[src/rtl/act_sequencer.sv]
// act_sequencer: streams a vector of FP32 elements from scratch memory through
// a clocked activation unit and writes the results back, one element per cycle.
// In-flight elements are tracked by a valid shift register whose tail is wr_en.
module act_sequencer #(
    parameter int ADDR_W  = 8,
    parameter int LEN_W   = 8,
    parameter int ACT_LAT = 1
) (
    input  logic              clk,
    input  logic              rst,
    input  logic              cmd_valid,
    output logic              cmd_ready,
    input  logic [ADDR_W-1:0] cmd_src,
    input  logic [ADDR_W-1:0] cmd_dst,
    input  logic [LEN_W-1:0]  cmd_len,
    output logic              rd_en,
    output logic [ADDR_W-1:0] rd_addr,
    input  logic [31:0]       rd_data,
    output logic [31:0]       act_x,
    output logic              act_en,
    input  logic [31:0]       act_out,
    output logic              wr_en,
    output logic [ADDR_W-1:0] wr_addr,
    output logic [31:0]       wr_data,
    output logic              busy,
    output logic              done,
    output logic [LEN_W-1:0]  neg_count
);

    typedef enum logic [1:0] {
        IDLE  = 2'd0,
        READ  = 2'd1,
        DRAIN = 2'd2,
        DONE  = 2'd3
    } state_t;

    state_t            state;
    state_t            state_next;
    logic [LEN_W-1:0]  remaining;
    logic [ACT_LAT:0]  vpipe;
    logic [ACT_LAT:0]  vpipe_next;
    logic              accept;
    logic              active_next;

    // Data passes straight through; only control is sequenced here.
    assign act_x      = rd_data;
    assign wr_data    = act_out;
    assign wr_en      = vpipe[ACT_LAT];
    assign cmd_ready  = !busy && !rst;
    assign accept     = cmd_valid && cmd_ready;
    assign vpipe_next = {vpipe[ACT_LAT-1:0], rd_en};

    // Next-state logic: read phase counts issued reads, drain waits for the pipe to empty.
    always_comb begin
        state_next = state;
        case (state)
            IDLE: begin
                if (accept) begin
                    state_next = (cmd_len == {LEN_W{1'b0}}) ? DONE : READ;
                end else begin
                    state_next = IDLE;
                end
            end
            READ: begin
                if (remaining == LEN_W'(1)) begin
                    state_next = DRAIN;
                end else begin
                    state_next = READ;
                end
            end
            DRAIN: begin
                // Only the tail (the write in this cycle) may still be occupied.
                if (vpipe[ACT_LAT-1:0] == {ACT_LAT{1'b0}}) begin
                    state_next = DONE;
                end else begin
                    state_next = DRAIN;
                end
            end
            DONE: begin
                // cmd_ready is already high here, so a new command can start immediately.
                if (accept) begin
                    state_next = (cmd_len == {LEN_W{1'b0}}) ? DONE : READ;
                end else begin
                    state_next = IDLE;
                end
            end
            default: begin
                state_next = IDLE;
            end
        endcase
    end

    assign active_next = (state_next == READ) || (state_next == DRAIN);

    // State, registered control outputs, address counters and negative-input counter.
    always_ff @(posedge clk) begin
        if (rst) begin
            state     <= IDLE;
            vpipe     <= {(ACT_LAT+1){1'b0}};
            remaining <= {LEN_W{1'b0}};
            rd_en     <= 1'b0;
            rd_addr   <= {ADDR_W{1'b0}};
            wr_addr   <= {ADDR_W{1'b0}};
            act_en    <= 1'b0;
            busy      <= 1'b0;
            done      <= 1'b0;
            neg_count <= {LEN_W{1'b0}};
        end else begin
            state  <= state_next;
            vpipe  <= vpipe_next;
            rd_en  <= (state_next == READ);
            busy   <= active_next;
            done   <= (state_next == DONE);
            act_en <= active_next && (|vpipe_next);
            if (accept) begin
                rd_addr   <= cmd_src;
                wr_addr   <= cmd_dst;
                remaining <= cmd_len;
                neg_count <= {LEN_W{1'b0}};
            end else begin
                if (state == READ) begin
                    remaining <= remaining - LEN_W'(1);
                    if (remaining != LEN_W'(1)) begin
                        rd_addr <= rd_addr + ADDR_W'(1);
                    end
                end
                if (wr_en) begin
                    wr_addr <= wr_addr + ADDR_W'(1);
                end
                // vpipe[0] marks the cycle in which rd_data carries a requested element.
                if (vpipe[0] && rd_data[31]) begin
                    neg_count <= neg_count + LEN_W'(1);
                end
            end
        end
    end

endmodule

[config.mk]
export PLATFORM = ihp-sg13g2
export DESIGN_NAME = act_sequencer
export DESIGN_NICKNAME = d
export VERILOG_FILES = /design/src/rtl/act_sequencer.sv
export SDC_FILE = /design/constraint.sdc
export NUM_CORES = 1
export LEC_CHECK = 0
export BUFFER_PORTS_ARGS = -buffer_cell sg13g2_buf_2
export CAP_MARGIN = 20
export CORE_MARGIN = 25
export CORE_UTILIZATION = 47
export DETAILED_ROUTE_END_ITERATION = 10
export HOLD_SLACK_MARGIN = 0.12
export PLACE_DENSITY = 0.88
export SETUP_SLACK_MARGIN = 0.5
export SYNTH_ARGS = -nofsm -noshare
export SYNTH_HDL_FRONTEND = slang
export SYNTH_SLANG_ARGS = --single-unit
[constraint.sdc]
create_clock -name clk -period 2.9 [get_ports clk]
set_input_delay 0.435 -clock clk [delete_from_list [all_inputs] [get_ports clk]]
set_output_delay 0.435 -clock clk [all_outputs]
set_load 0.01 [all_outputs]
# [After elaboration in Yosys (flattened, before gate mapping)]
# Index checks and enable logic that the tools add are counted.
# Widths: inputs -> output; s select.
[totals] regBits=40 wordCells=50
[classes] reduce_logical=16 n_eq_ne=8 muxes=12 add_sub_neg=4
[ops] operator="$mux 8" count=7
[ops] operator="$add 8x1->8 const B" count=3
[ops] operator="$eq 2x2->1 const B" count=4
[ops] operator="$eq 8x1->1 const B" count=1
[ops] operator="$logic_not 8->1" count=1
[ops] operator="$ne 8x1->1 const B" count=1
[ops] operator="$sub 8x1->8 const B" count=1
[ops] operator="$mux 2" count=3
[ops] operator="$pmux 2 s3" count=1
[ops] operator="$reduce_bool 2->1" count=3
[ops] operator="$reduce_or 2->1" count=3
[ops] operator="$eq 2x1->1 const B" count=2
[ops] operator="$logic_and 1x1->1" count=4
[ops] operator="$logic_not 1->1" count=2
[ops] operator="$logic_not 2->1" count=1
[ops] operator="$reduce_and 2->1" count=1
[ops] operator="$logic_or 1x1->1" count=1
[ops] operator="$mux 1" count=1

# [Longest topological paths before layout]
# Gate-level depths: netlist of run 1.
[logic_depth] ltp_word=8 mapped_depth=6

# [Least setup slack after synthesis of run 1]
# OpenSTA, ideal clock, no wires.
[synth_timing] kind="input -> register" from="in rst" to="reg rd_addr[7]" arrival_ns=1.077 required_time_ns=2.772 stages=6 setup_slack_ns=1.694 n_path_buf=2 cell_sequence="nor2_1 nand2_1 buf_1 buf_2 o21ai_1 a21oi_1"
[synth_between] elab_chain_cells=5 elab_cells_between_ends=7 cone_classes="mux (1); reduce/logical (6)"
[synth_lines] item="start, declared" line_no="10" text="input logic rst,"
[synth_lines] item="$logic_not 1->1" line_no="49" text="assign cmd_ready = !busy && !rst;"
[synth_lines] item="$logic_and 1x1->1" line_no="49"
[synth_lines] item="$logic_and 1x1->1" line_no="50" text="assign accept = cmd_valid && cmd_ready;"
[synth_lines] item="$reduce_bool 2->1 (no line)"
[synth_lines] item="$reduce_and 2->1 (no line)"
[synth_lines] item="end signal, assigned" line_no="102" text="rd_addr <= {ADDR_W{1'b0}};"
[synth_lines] item="end signal, assigned" line_no="116" text="rd_addr <= cmd_src;"
[synth_lines] item="end signal, assigned" line_no="124" text="rd_addr <= rd_addr + ADDR_W'(1);"
[synth_lines] item="end, declared" line_no="17" text="output logic [ADDR_W-1:0] rd_addr,"
# Several ways; a longest one is shown, not always the timed one.
# A chain may end at the register's enable or synchronous reset.

# [Final worst setup path of run 1]
[layout_timing] from="in rst" to="reg rd_addr[3]"
# The elaborated chain is that of the path after synthesis.

==> results of run 1 <==
-- metal layers --
| layer | part of all wire (%) | wire length (µm) | vias to the layer above |
|---|---|---|---|
| Metal1 | - | - | 947 |
| Metal2 | 59 | 4710 | 803 |
| Metal3 | 39 | 3130 | 41 |
| Metal4 | 1.9 | 150 | 2 |
| Metal5 | 0.063 | 5 | - |
-- power by group --
part / total, mW / switching, mW / internal, mW
Clock: 0.233 / 0.120 / 0.114
Combinational: 0.133 / 0.0738 / 0.0595
Sequential: 0.815 / 0.0220 / 0.793
-- cell type report --
| cell class | instances | share of cell area (%) |
|---|---|---|
| clock buffers | 9 | 2.80 |
| inverters | 7 | 0.817 |
| multi-input cells | 159 | 35.1 |
| flip-flops and latches | 40 | 42.0 |
| tie cells | 40 | 6.23 |
| repair buffers | 69 | 13.0 |
-- final timing paths --
kind	startpoint	endpoint	cells after the start
setup / recovery	rst	rd_addr[3]	8
hold / removal	rd_en	vpipe[0]	1
setup reg to reg	busy	rd_addr[3]	7
hold reg to reg	rd_en	vpipe[0]	1
-- registers in the layout, indices dropped and copies added, names as in the netlist, 2 cells and up --
signal     flops
neg_count      8
state          2
vpipe          2
wr_addr        8
remaining      8
rd_addr        8
-- worst max-delay path: stages --
cell,delay [ns]
buf_2,0.09
nor2_1,0.19
nand2_1,0.18
buf_1,0.18
buf_1,0.15
buf_1,0.16
o21ai_1,0.12
a21oi_1,0.05
-- cells by family after synthesis --
family	Yosys count
AO/OA/AOI/OAI	45
flip-flops	40
AND/OR/NAND/NOR	82
XOR/XNOR	32
other	1
buffers and inverters	80
-- cell usage in the layout (no fill, tap or decap) --
cell / count
a21oi_1: 21
a221oi_1: 2
and2_1: 4
and3_1: 3
and4_1: 2
buf_1: 11
buf_2: 58
buf_4: 9
dfrbpq_1: 40
inv_1: 7
nand2_1: 10
nand2b_1: 1
nand2b_2: 1
nand3_1: 5
nand3b_1: 1
nand4_1: 3
nor2_1: 25
nor2b_1: 7
nor3_1: 11
nor3_2: 1
nor4_1: 4
nor4_2: 1
o21ai_1: 22
or2_1: 1
or3_1: 1
or4_2: 1
tiehi: 40
xnor2_1: 19
xor2_1: 13
==> summary.md, run 1 <==
| Metric | Value |
|---|---|
| Status | finished clean |
| Simple-gate share of the synthesized area | 18.0% |
| Post-synth top cells | buf_1 (70), dfrbpq_1 (40), nor2_1 (25) |
| Worst setup SP type | input port |
| Gpl congestion | 0.500 |
| Pre-CTS setup slack | 1.24 ns |
| Post-CTS Setup Bufs | 0 |
| Die Span X | 144 µm |
| Final net count | 417 |
| IO Pins | 185 |
| Top cells by area, synth | dfrbpq_1 (47%), buf_1 (12%), xnor2_1 (6.6%) |
| Max VDD drop | 0.00230 V |
| Seq/Total Area, Yosys | 46.8% |
| GRT Resource Usage Total | 5.33% |
| Final WS setup | 1.45 ns |
| Grt peak-use layer | Metal2 |
| R2r setup slk | 1.59 ns |
| Cell Area, Synth | 4180 µm² |
| Register bit total from synthesis | 40 |
| Main combinational cell family by area after synthesis | simple AND/OR/NAND/NOR gates |
| Largest net degree at the start of global routing | 9 |
| Final WL | 8000 µm |
| Total number of vias | 1793 |
| CP Max Fanout | 8 |
| Clk Latency, worst-skew pair | 0.22 ns |
| Leakage | 259 nW |
| Final setup vio count | 0 |
| First-pass GRT wire length | 12500 µm |
| Post-layout min period | 1.45 ns |
| H-tree depth | 3 |
| Fin util | 54.9% |
| First-pass DRT Iterations | 4 |
| XOR/XNOR Fraction of Synth Area | 11.1% |
| CP required | 3.00 ns |
| Grt Metal4 use | 0.236% |
| Clk pin slew, worst setup/hold paths | 0.04 ns |
| Crit share post-route | 49.9% |
| Critical path type | in -> reg |
| Count leader, synth | buf_1 |
| Hpwl dp | 6600 µm |
| Hold_ws | 0.305 ns |
| Area of the multi-input gates | 1640 µm² |
| Critical path arrival | 1.55 ns |
| CP Capture Type | register |
| Port buffer count | 58 |
| Root Buffer | buf_4 |
| Core footprint | 8490 µm² |
| Post-DP Area | 4530 µm² |
| RSZ-0062 raised after global routing | no |
| Max-slew violations | 0 |
| Metal2 Track Usage GR | 14.8% |
| Hold Buf Count CTS | 0 |
| Post-DR vias/cell | 5.53 |
| # diodes | 0 |
| Initial Util | 49.3% |
| Fmax | 0.691 GHz |
| Top-area cell type share of the netlist area | 46.8% |
| Layout area overhead | 11.4% |
| Fraction of layout cells with a size suffix above 1 | 21.9% |
| Maxcap violations | 0 |
| Initial DRC count | 102 |
| Hold Crit Class | reg -> reg |
| Hold Violations, Final | 0 |
| Pins over their fanout limit | 0 |
| Routed WL per cell | 24.7 µm |
| CTS max path bufs | 2 |
| Post-synthesis mux area share | 0% |
| Sink Count | 40 |
| DRC viols | 0 |
| Mean post-synth cell area | 14.9 µm² |
| Grt Metal3 use | 7.26% |
| Post_cts resized | 0 |
| Post-Synthesis Cells | 280 |
| Non-filler cells, final | 324 |
| Placed cell count | 315 |
| Fill cell count | 484 |
| Initial antenna violation count | 0 |
| Vias in the first global route | 1896 |
| Clock skew | 0.00294 ns |
| Netlist cell types | 29 |
| Worst Max-Slew Pin Slew | 0.325 ns |
| Fin Setup TNS | 0 ns |
| CTS tree | done |
| Power per cell area | 254 nW/µm² |
| Antenna Violating Nets Remaining | 0 |
| Row count | 24 |
| Taps Inserted | 0 |
| Compound-Gate Fraction of Synth Area | 10.0% |
| Flip-flop and latch area | 1960 µm² |
| Total CTS buffers | 9 |
| Yosys top cell by area | dfrbpq_1 |
| Total grt overflow | 0 |
| Slew headroom | 87.0% |
| Design area | 4660 µm² |
| Top FF cell, synth | dfrbpq_1 |
| Die area | 20800 µm² |
| Die span in y | 144 µm |
| Total power | 1.18 mW |
| Synth warnings | 1 |
No activity file was read; power rests on OpenSTA's default activity.
==> inputs of run 2 (changes only) <==
--- a/config.mk
+++ b/config.mk
@@ -8,10 +8,10 @@
 export BUFFER_PORTS_ARGS = -buffer_cell sg13g2_buf_2
 export CAP_MARGIN = 20
 export CORE_MARGIN = 25
-export CORE_UTILIZATION = 47
+export CORE_UTILIZATION = 39
 export DETAILED_ROUTE_END_ITERATION = 10
 export HOLD_SLACK_MARGIN = 0.12
-export PLACE_DENSITY = 0.88
+export PLACE_DENSITY = 0.78
 export SETUP_SLACK_MARGIN = 0.5
 export SYNTH_ARGS = -nofsm -noshare
 export SYNTH_HDL_FRONTEND = slang
==> constraint.sdc (replaced) <==
create_clock -name clk -period 1.2 [get_ports clk]
set_input_delay 0.18 -clock clk [delete_from_list [all_inputs] [get_ports clk]]
set_output_delay 0.18 -clock clk [all_outputs]
set_load 0.01 [all_outputs]
==> run 2 against run 1 <==
Die area is 13% higher; total power grew to 2.7 times the previous value; sequential power rose by 140%; final cell count grew 22%; critical path type is now reg -> reg; combinational power increased to 4.3 times the previous value; critical path depth is 2 lower; flip-flop and latch count unchanged; critical endpoint is now rd_en; via count rose by 20%; global-route usage rose by 0.57 points.
==> summary.md, run 2 (synthesized netlist as in run 1, its figures left out) <==
| Metric | Value |
|---|---|
| Total number of vias | 2156 (+20%) |
| Antenna Violating Nets Remaining | 0 (unchanged) |
| Fraction of layout cells with a size suffix above 1 | 41.9% (+20 points) |
| Gpl congestion | 0.508 (+1.6%) |
| Commonest non-fill, non-tap cell in the layout | buf_1 |
| Final net count | 482 (+16%) |
| Row count | 27 (+13%) |
| CP Capture Type | register |
| Total grt overflow | 0 (unchanged) |
| R2R Path End | rd_en |
| Hpwl dp | 7150 µm (+8.4%) |
| Worst setup SP type | register |
| Final WL | 10600 µm (+33%) |
| Fin Setup TNS | 0 ns (unchanged) |
| Critical path type | reg -> reg |
| CP Max Fanout | 3 (-5) |
| Post-DR vias/cell | 5.44 (-1.6%) |
| Endpoint, Worst Hold | wr_addr[3] |
| Hold Crit Start | rst |
| Initial antenna violation count | 0 (unchanged) |
| # diodes | 0 (unchanged) |
| H-tree depth | 3 (unchanged) |
| Pins over their fanout limit | 0 (unchanged) |
| First-pass GRT wire length | 15300 µm (+22%) |
| Total CTS buffers | 9 (unchanged) |
| Grt Metal3 use | 7.93% (+0.67 points) |
| IO Pins | 185 (unchanged) |
| Clk Latency, worst-skew pair | 0.23 ns (about the same) |
| Max VDD drop | 0.00348 V (+51%) |
| Hold path cells | 2 (+1) |
| Largest net degree at the start of global routing | 9 (unchanged) |
| CP required | 1.32 ns (-1.68 ns) |
| Fmax | 0.932 GHz |
| Critical path arrival | 1.19 ns (-0.36 ns) |
| Clock skew | 0.00544 ns (+0.00250 ns) |
| Grt Metal4 use | 0.308% (+0.072 points) |
| CP top delay family | simple AND/OR/NAND/NOR gates |
| R2r setup slk | 0.13 ns (-1.46 ns) |
| Die area | 23600 µm² (+13%) |
| Grt peak-use layer | Metal2 |
| Status | finished clean |
| Max-slew violations | 0 (unchanged) |
| DRC viols | 0 (unchanged) |
| Vias in the first global route | 2148 (+13%) |
| Port buffer count | 58 (unchanged) |
| Crit-path cells | or4_2, nor4_2, or3_1, buf_2, nor2_2, and2_1 |
| CTS max path bufs | 2 (unchanged) |
| Die span in y | 154 µm (+6.4%) |
| Crit share post-route | 89.4% |
| Core footprint | 10500 µm² (+23%) |
| Maxcap violations | 0 (unchanged) |
| Slew headroom | 90.5% (+3.4 points) |
| Taps Inserted | 0 (unchanged) |
| Pre-CTS setup slack | 0.0725 ns (-1.16 ns) |
| Root Buffer | buf_4 |
| Clk pin slew, worst setup/hold paths | 0.05 ns (about the same) |
| R2R Path Start | remaining[1] |
| Metal2 Track Usage GR | 16.5% (+1.7 points) |
| Initial Util | 39.9% (-9.4 points) |
| Hold Violations, Final | 0 (unchanged) |
| Power per cell area | 532 nW/µm² (+110%) |
| Hold Crit Class | in -> reg |
| Sink Count | 40 (unchanged) |
| Initial DRC count | 142 (+39%) |
| Die Span X | 154 µm (+6.4%) |
| First-pass DRT Iterations | 4 (unchanged) |
| CP max stage delay | 0.28 ns (+0.09 ns) |
| CTS tree | done |
| RSZ-0062 raised after global routing | yes |
| Final setup vio count | 0 (unchanged) |
| Leakage | 330 nW (+27%) |
| Post-layout min period | 1.07 ns |
| Leading cell types in the layout, fill and taps excluded | buf_1 (50), buf_2 (48), tiehi (40) |
| Routed WL per cell | 26.8 µm (+8.7%) |
| GRT Resource Usage Total | 5.91% (+0.57 points) |
| Reg2Reg Depth | 6 (-1) |
| Buf+Inv Stages, Crit Path | 1 (-3) |
| Layout area overhead | 45.4% |
| Worst Max-Slew Pin Slew | 0.239 ns (-0.0854 ns) |
| Final WS setup | 0.127 ns (-1.33 ns) |
| Fill cell count | 537 (+11%) |
| Slowest-stage cell, CP | or4_2 |
==> run 2: cell types whose count changed in the layout (fill, tap and decap cells not counted), sizes merged <==
cell         previous run  this run
dlygate4sd3             0         2
buf                    78       148
==> run 2: area by class of cell <==
type,instances,area (µm²),area share [%]
multi-input combinational,159,1790,29.4
sequential,40,2020,33.2
tie,40,290,4.77
inverter,7,38.1,0.626
clock buffer,16,181,2.98
timing repair buffer,134,1760,29.0
==> run 2: how the worst max path moves through the flow <==
stage	startpoint	to	cells after the start
detailed placement	cmd_len[4]	busy	6
finish	remaining[1]	rd_en	6
CTS	remaining[1]	rd_addr[3]	6
global route	remaining[1]	rd_addr[3]	6
floorplan	remaining[2]	rd_addr[4]	5
global placement	cmd_len[4]	act_en	6
==> run 2: worst reg2reg max path, stage by stage (launching register included) <==
cell and delay (ns):
dfrbpq_2 0.19, or4_2 0.28, nor4_2 0.13, or3_1 0.15, buf_2 0.09, nor2_2 0.03
and2_1 0.09
==> run 2: power breakdown <==
group	switching, mW	internal, mW
sequential	0.0503	1.94
combinational	0.251	0.327
clock	0.332	0.341
total	0.633	2.60
==> run 2: per-layer routing <==
layer	vias up	wire, µm
Metal4	0	312
Metal3	57	4010
Metal1	1082	-
Metal5	-	0
Metal2	1017	6300
==> run 2: through the flow <==
step / util (%) / hold slack (ns) / total power [mW] / instances / area (µm²)
after detailed placement: 44.3 / 0.298 / 2.34 / 321 / 4640
after global routing: 58.0 / 0.130 / 3.36 / 396 / 6080
after global placement: 44.3 / 0.281 / 2.32 / 321 / 4640
after floorplan: - / 0.282 / 2.27 / 319 / 4550
after CTS: 54.7 / 0.121 / 3.18 / 379 / 5740
final: 58.0 / 0.149 / 3.24 / 396 / 6080
==> run 2: repair_timing <==
item / CTS / global route
setup endpoints to repair: 65 / 68
setup buffers: 40 / 17
gates resized for setup: 87 / 30
endpoints found under the hold margin: 2 / 0
hold buffers: 2 / 0
pin swaps: 27 / 26
==> inputs of run 3 (changes only) <==
--- a/config.mk
+++ b/config.mk
@@ -10,8 +10,10 @@
 export CORE_MARGIN = 25
 export CORE_UTILIZATION = 39
 export DETAILED_ROUTE_END_ITERATION = 10
+export GPL_ROUTABILITY_DRIVEN = 0
 export HOLD_SLACK_MARGIN = 0.12
 export PLACE_DENSITY = 0.78
+export RECOVER_POWER = 100
 export SETUP_SLACK_MARGIN = 0.5
 export SYNTH_ARGS = -nofsm -noshare
 export SYNTH_HDL_FRONTEND = slang
==> run 3 against run 2 <==
First-iteration DRC count increased by 4.9%; count of clock-buffer cells in the layout did not move; combinational power decreased by 5.2%; final cell count unchanged; flip-flop and latch count unchanged; die area stayed put; non-clock buffer count did not move; global-route usage unchanged; maximum frequency down 1.2%; sequential share of layout area rose by 0.25 points; critical path type unchanged.
==> summary.md, run 3 (synthesized netlist as in run 1, its figures left out) <==
| Metric | Value |
|---|---|
| Fraction of layout cells with a size suffix above 1 | 29.5% (-12 points) |
| NetSw | 623 µW (-1.6%) |
| Initial Util | 39.9% (unchanged) |
| Status | finished clean |
| Vias in the first global route | 2148 (unchanged) |
| Initial DRC count | 149 (+4.9%) |
| Total CTS buffers | 9 (unchanged) |
| CTS tree | done |
| Worst setup SP type | register |
| Critical path type | reg -> reg |
| # diodes | 0 (unchanged) |
| First-pass GRT wire length | 15300 µm (unchanged) |
| Layout area overhead | 41.0% |
| Clk pin slew, worst setup/hold paths | 0.05 ns (about the same) |
| Clock skew | 0.00617 ns (+0.000729 ns) |
| H-tree depth | 3 (unchanged) |
| Initial antenna violation count | 0 (unchanged) |
| Total number of vias | 2164 (+0.37%) |
| Die Span X | 154 µm (unchanged) |
| Final WS setup | 0.114 ns (-0.0131 ns) |
| Core footprint | 10500 µm² (unchanged) |
| Hold Crit Class | in -> reg |
| Clock share of power | 21.0% (+0.2 points) |
| GRT Resource Usage Total | 5.91% (unchanged) |
| Worst Max-Slew Pin Slew | 0.234 ns (-0.00554 ns) |
| Slowest-stage cell, CP | or4_2 |
| Crit-path cells | or4_2, nor4_2, or3_1, buf_1, nor2_1, and2_1 |
| CP max stage delay | 0.28 ns (about the same) |
| First-pass DRT Iterations | 4 (unchanged) |
| CP Max Fanout | 3 (unchanged) |
| Routed WL per cell | 26.7 µm (-0.42%) |
| Post-layout min period | 1.09 ns (+0.0131 ns) |
| Power per cell area | 541 nW/µm² (+1.6%) |
| Clk Latency, worst-skew pair | 0.23 ns (about the same) |
| Antenna Violating Nets Remaining | 0 (unchanged) |
| RSZ-0062 raised after global routing | yes |
| Switching Fraction | 19.5% (-0.023 points) |
| Fmax | 0.921 GHz (-1.2%) |
| DRC viols | 0 (unchanged) |
| Crit share post-route | 90.5% (+1.1 points) |
| Row count | 27 (unchanged) |
| Share of total power in sequential cells | 61.8% (+0.4 points) |
| Die area | 23600 µm² (unchanged) |
| Sink Count | 40 (unchanged) |
| Buf+Inv Stages, Crit Path | 1 (unchanged) |
| Pins over their fanout limit | 0 (unchanged) |
| Leading cell types in the layout, fill and taps excluded | buf_1 (64), tiehi (40), buf_2 (39) |
| IO Pins | 185 (unchanged) |
| Die span in y | 154 µm (unchanged) |
| Taps Inserted | 0 (unchanged) |
| CTS max path bufs | 2 (unchanged) |
| Final setup vio count | 0 (unchanged) |
| Fin Setup TNS | 0 ns (unchanged) |
| Comb pwr share | 17.2% (-0.7 points) |
| Pre-CTS setup slack | 0.0725 ns (unchanged) |
| Largest net degree at the start of global routing | 9 (unchanged) |
| Max-slew violations | 0 (unchanged) |
| Final net count | 482 (unchanged) |
| Critical path arrival | 1.21 ns (+0.02 ns) |
| Root Buffer | buf_4 |
| Hpwl dp | 7150 µm (unchanged) |
| Max VDD drop | 0.00588 V (+69%) |
| Post-DR vias/cell | 5.46 (+0.37%) |
| Slew headroom | 90.7% (+0.22 points) |
| Total grt overflow | 0 (unchanged) |
| CP top delay family | simple AND/OR/NAND/NOR gates |
| CP Capture Type | register |
| Commonest non-fill, non-tap cell in the layout | buf_1 |
| Design internal power | 2.57 mW (-1.4%) |
| Hold Violations, Final | 0 (unchanged) |
| Maxcap violations | 0 (unchanged) |
| Final WL | 10600 µm (-0.42%) |
| Port buffer count | 58 (unchanged) |
| CP required | 1.32 ns (about the same) |
| Leakage | 331 nW (+0.40%) |
[run 3: cell types whose count changed in the layout (fill, tap and decap cells not counted), moves of 4 or more]
cell / before / now
buf_1: 50 / 64
buf_2: 48 / 39
buf_8: 36 / 32
dfrbpq_1: 8 / 33
dfrbpq_2: 32 / 7
nor2_1: 9 / 16
nor2_2: 16 / 9
[run 3: area by class of cell]
| type | count | area (µm²) |
|---|---|---|
| inverters | 7 | 38.1 |
| clock buffers | 16 | 181 |
| repair buffers | 134 | 1670 |
| fillers | 573 | 4580 |
| tie cells | 40 | 290 |
| multi-input cells | 159 | 1740 |
| flip-flops and latches | 40 | 1970 |
[run 3: power groups by stage]
stage / Sequential (mW) / Combinational [mW] / Clock (mW)
6_report: 1.97 / 0.548 / 0.671
4_1_cts: 1.98 / 0.508 / 0.688
3_5_place_dp: 2.00 / 0.339 / 0
3_3_place_gp: 1.99 / 0.332 / 0
2_1_floorplan: 2.00 / 0.274 / 0
5_1_grt: 1.98 / 0.598 / 0.744
[run 3: path summary, 6_finish.rpt]
path / startpoint / endpoint / slack (ns) / cells past startpoint
setup / recovery: remaining[1] / rd_en / 0.11 / 6
hold / removal: rst / wr_addr[3] / 0.14 / 2
setup reg to reg: remaining[1] / rd_en / 0.11 / 6
hold reg to reg: vpipe[0] / vpipe[1] / 0.34 / 2
[run 3: per-layer routing]
metal   wire (µm)  track usage, %
Metal3       4000            7.93
Metal5          0               0
Metal2       6190            16.5
Metal4        375           0.308
[run 3: through the flow]
step	power (mW)	util [%]	std cells	hold slack (ns)	cell area (µm²)
detailed placement	2.34	44.3	321	0.298	4640
global placement	2.32	44.3	321	0.281	4640
global route	3.32	56.3	396	0.130	5900
CTS	3.18	54.7	379	0.121	5740
finish	3.19	56.3	396	0.141	5900
floorplan	2.27	-	319	0.282	4550
[run 3: timing repair]
item                                    CTS  global route
resized for setup                        87            30
endpoints found under the setup margin   65            68
setup buffers                            40            17
hold buffers                              2             0
hold endpoints to repair                  2             0
pin swaps                                27            26
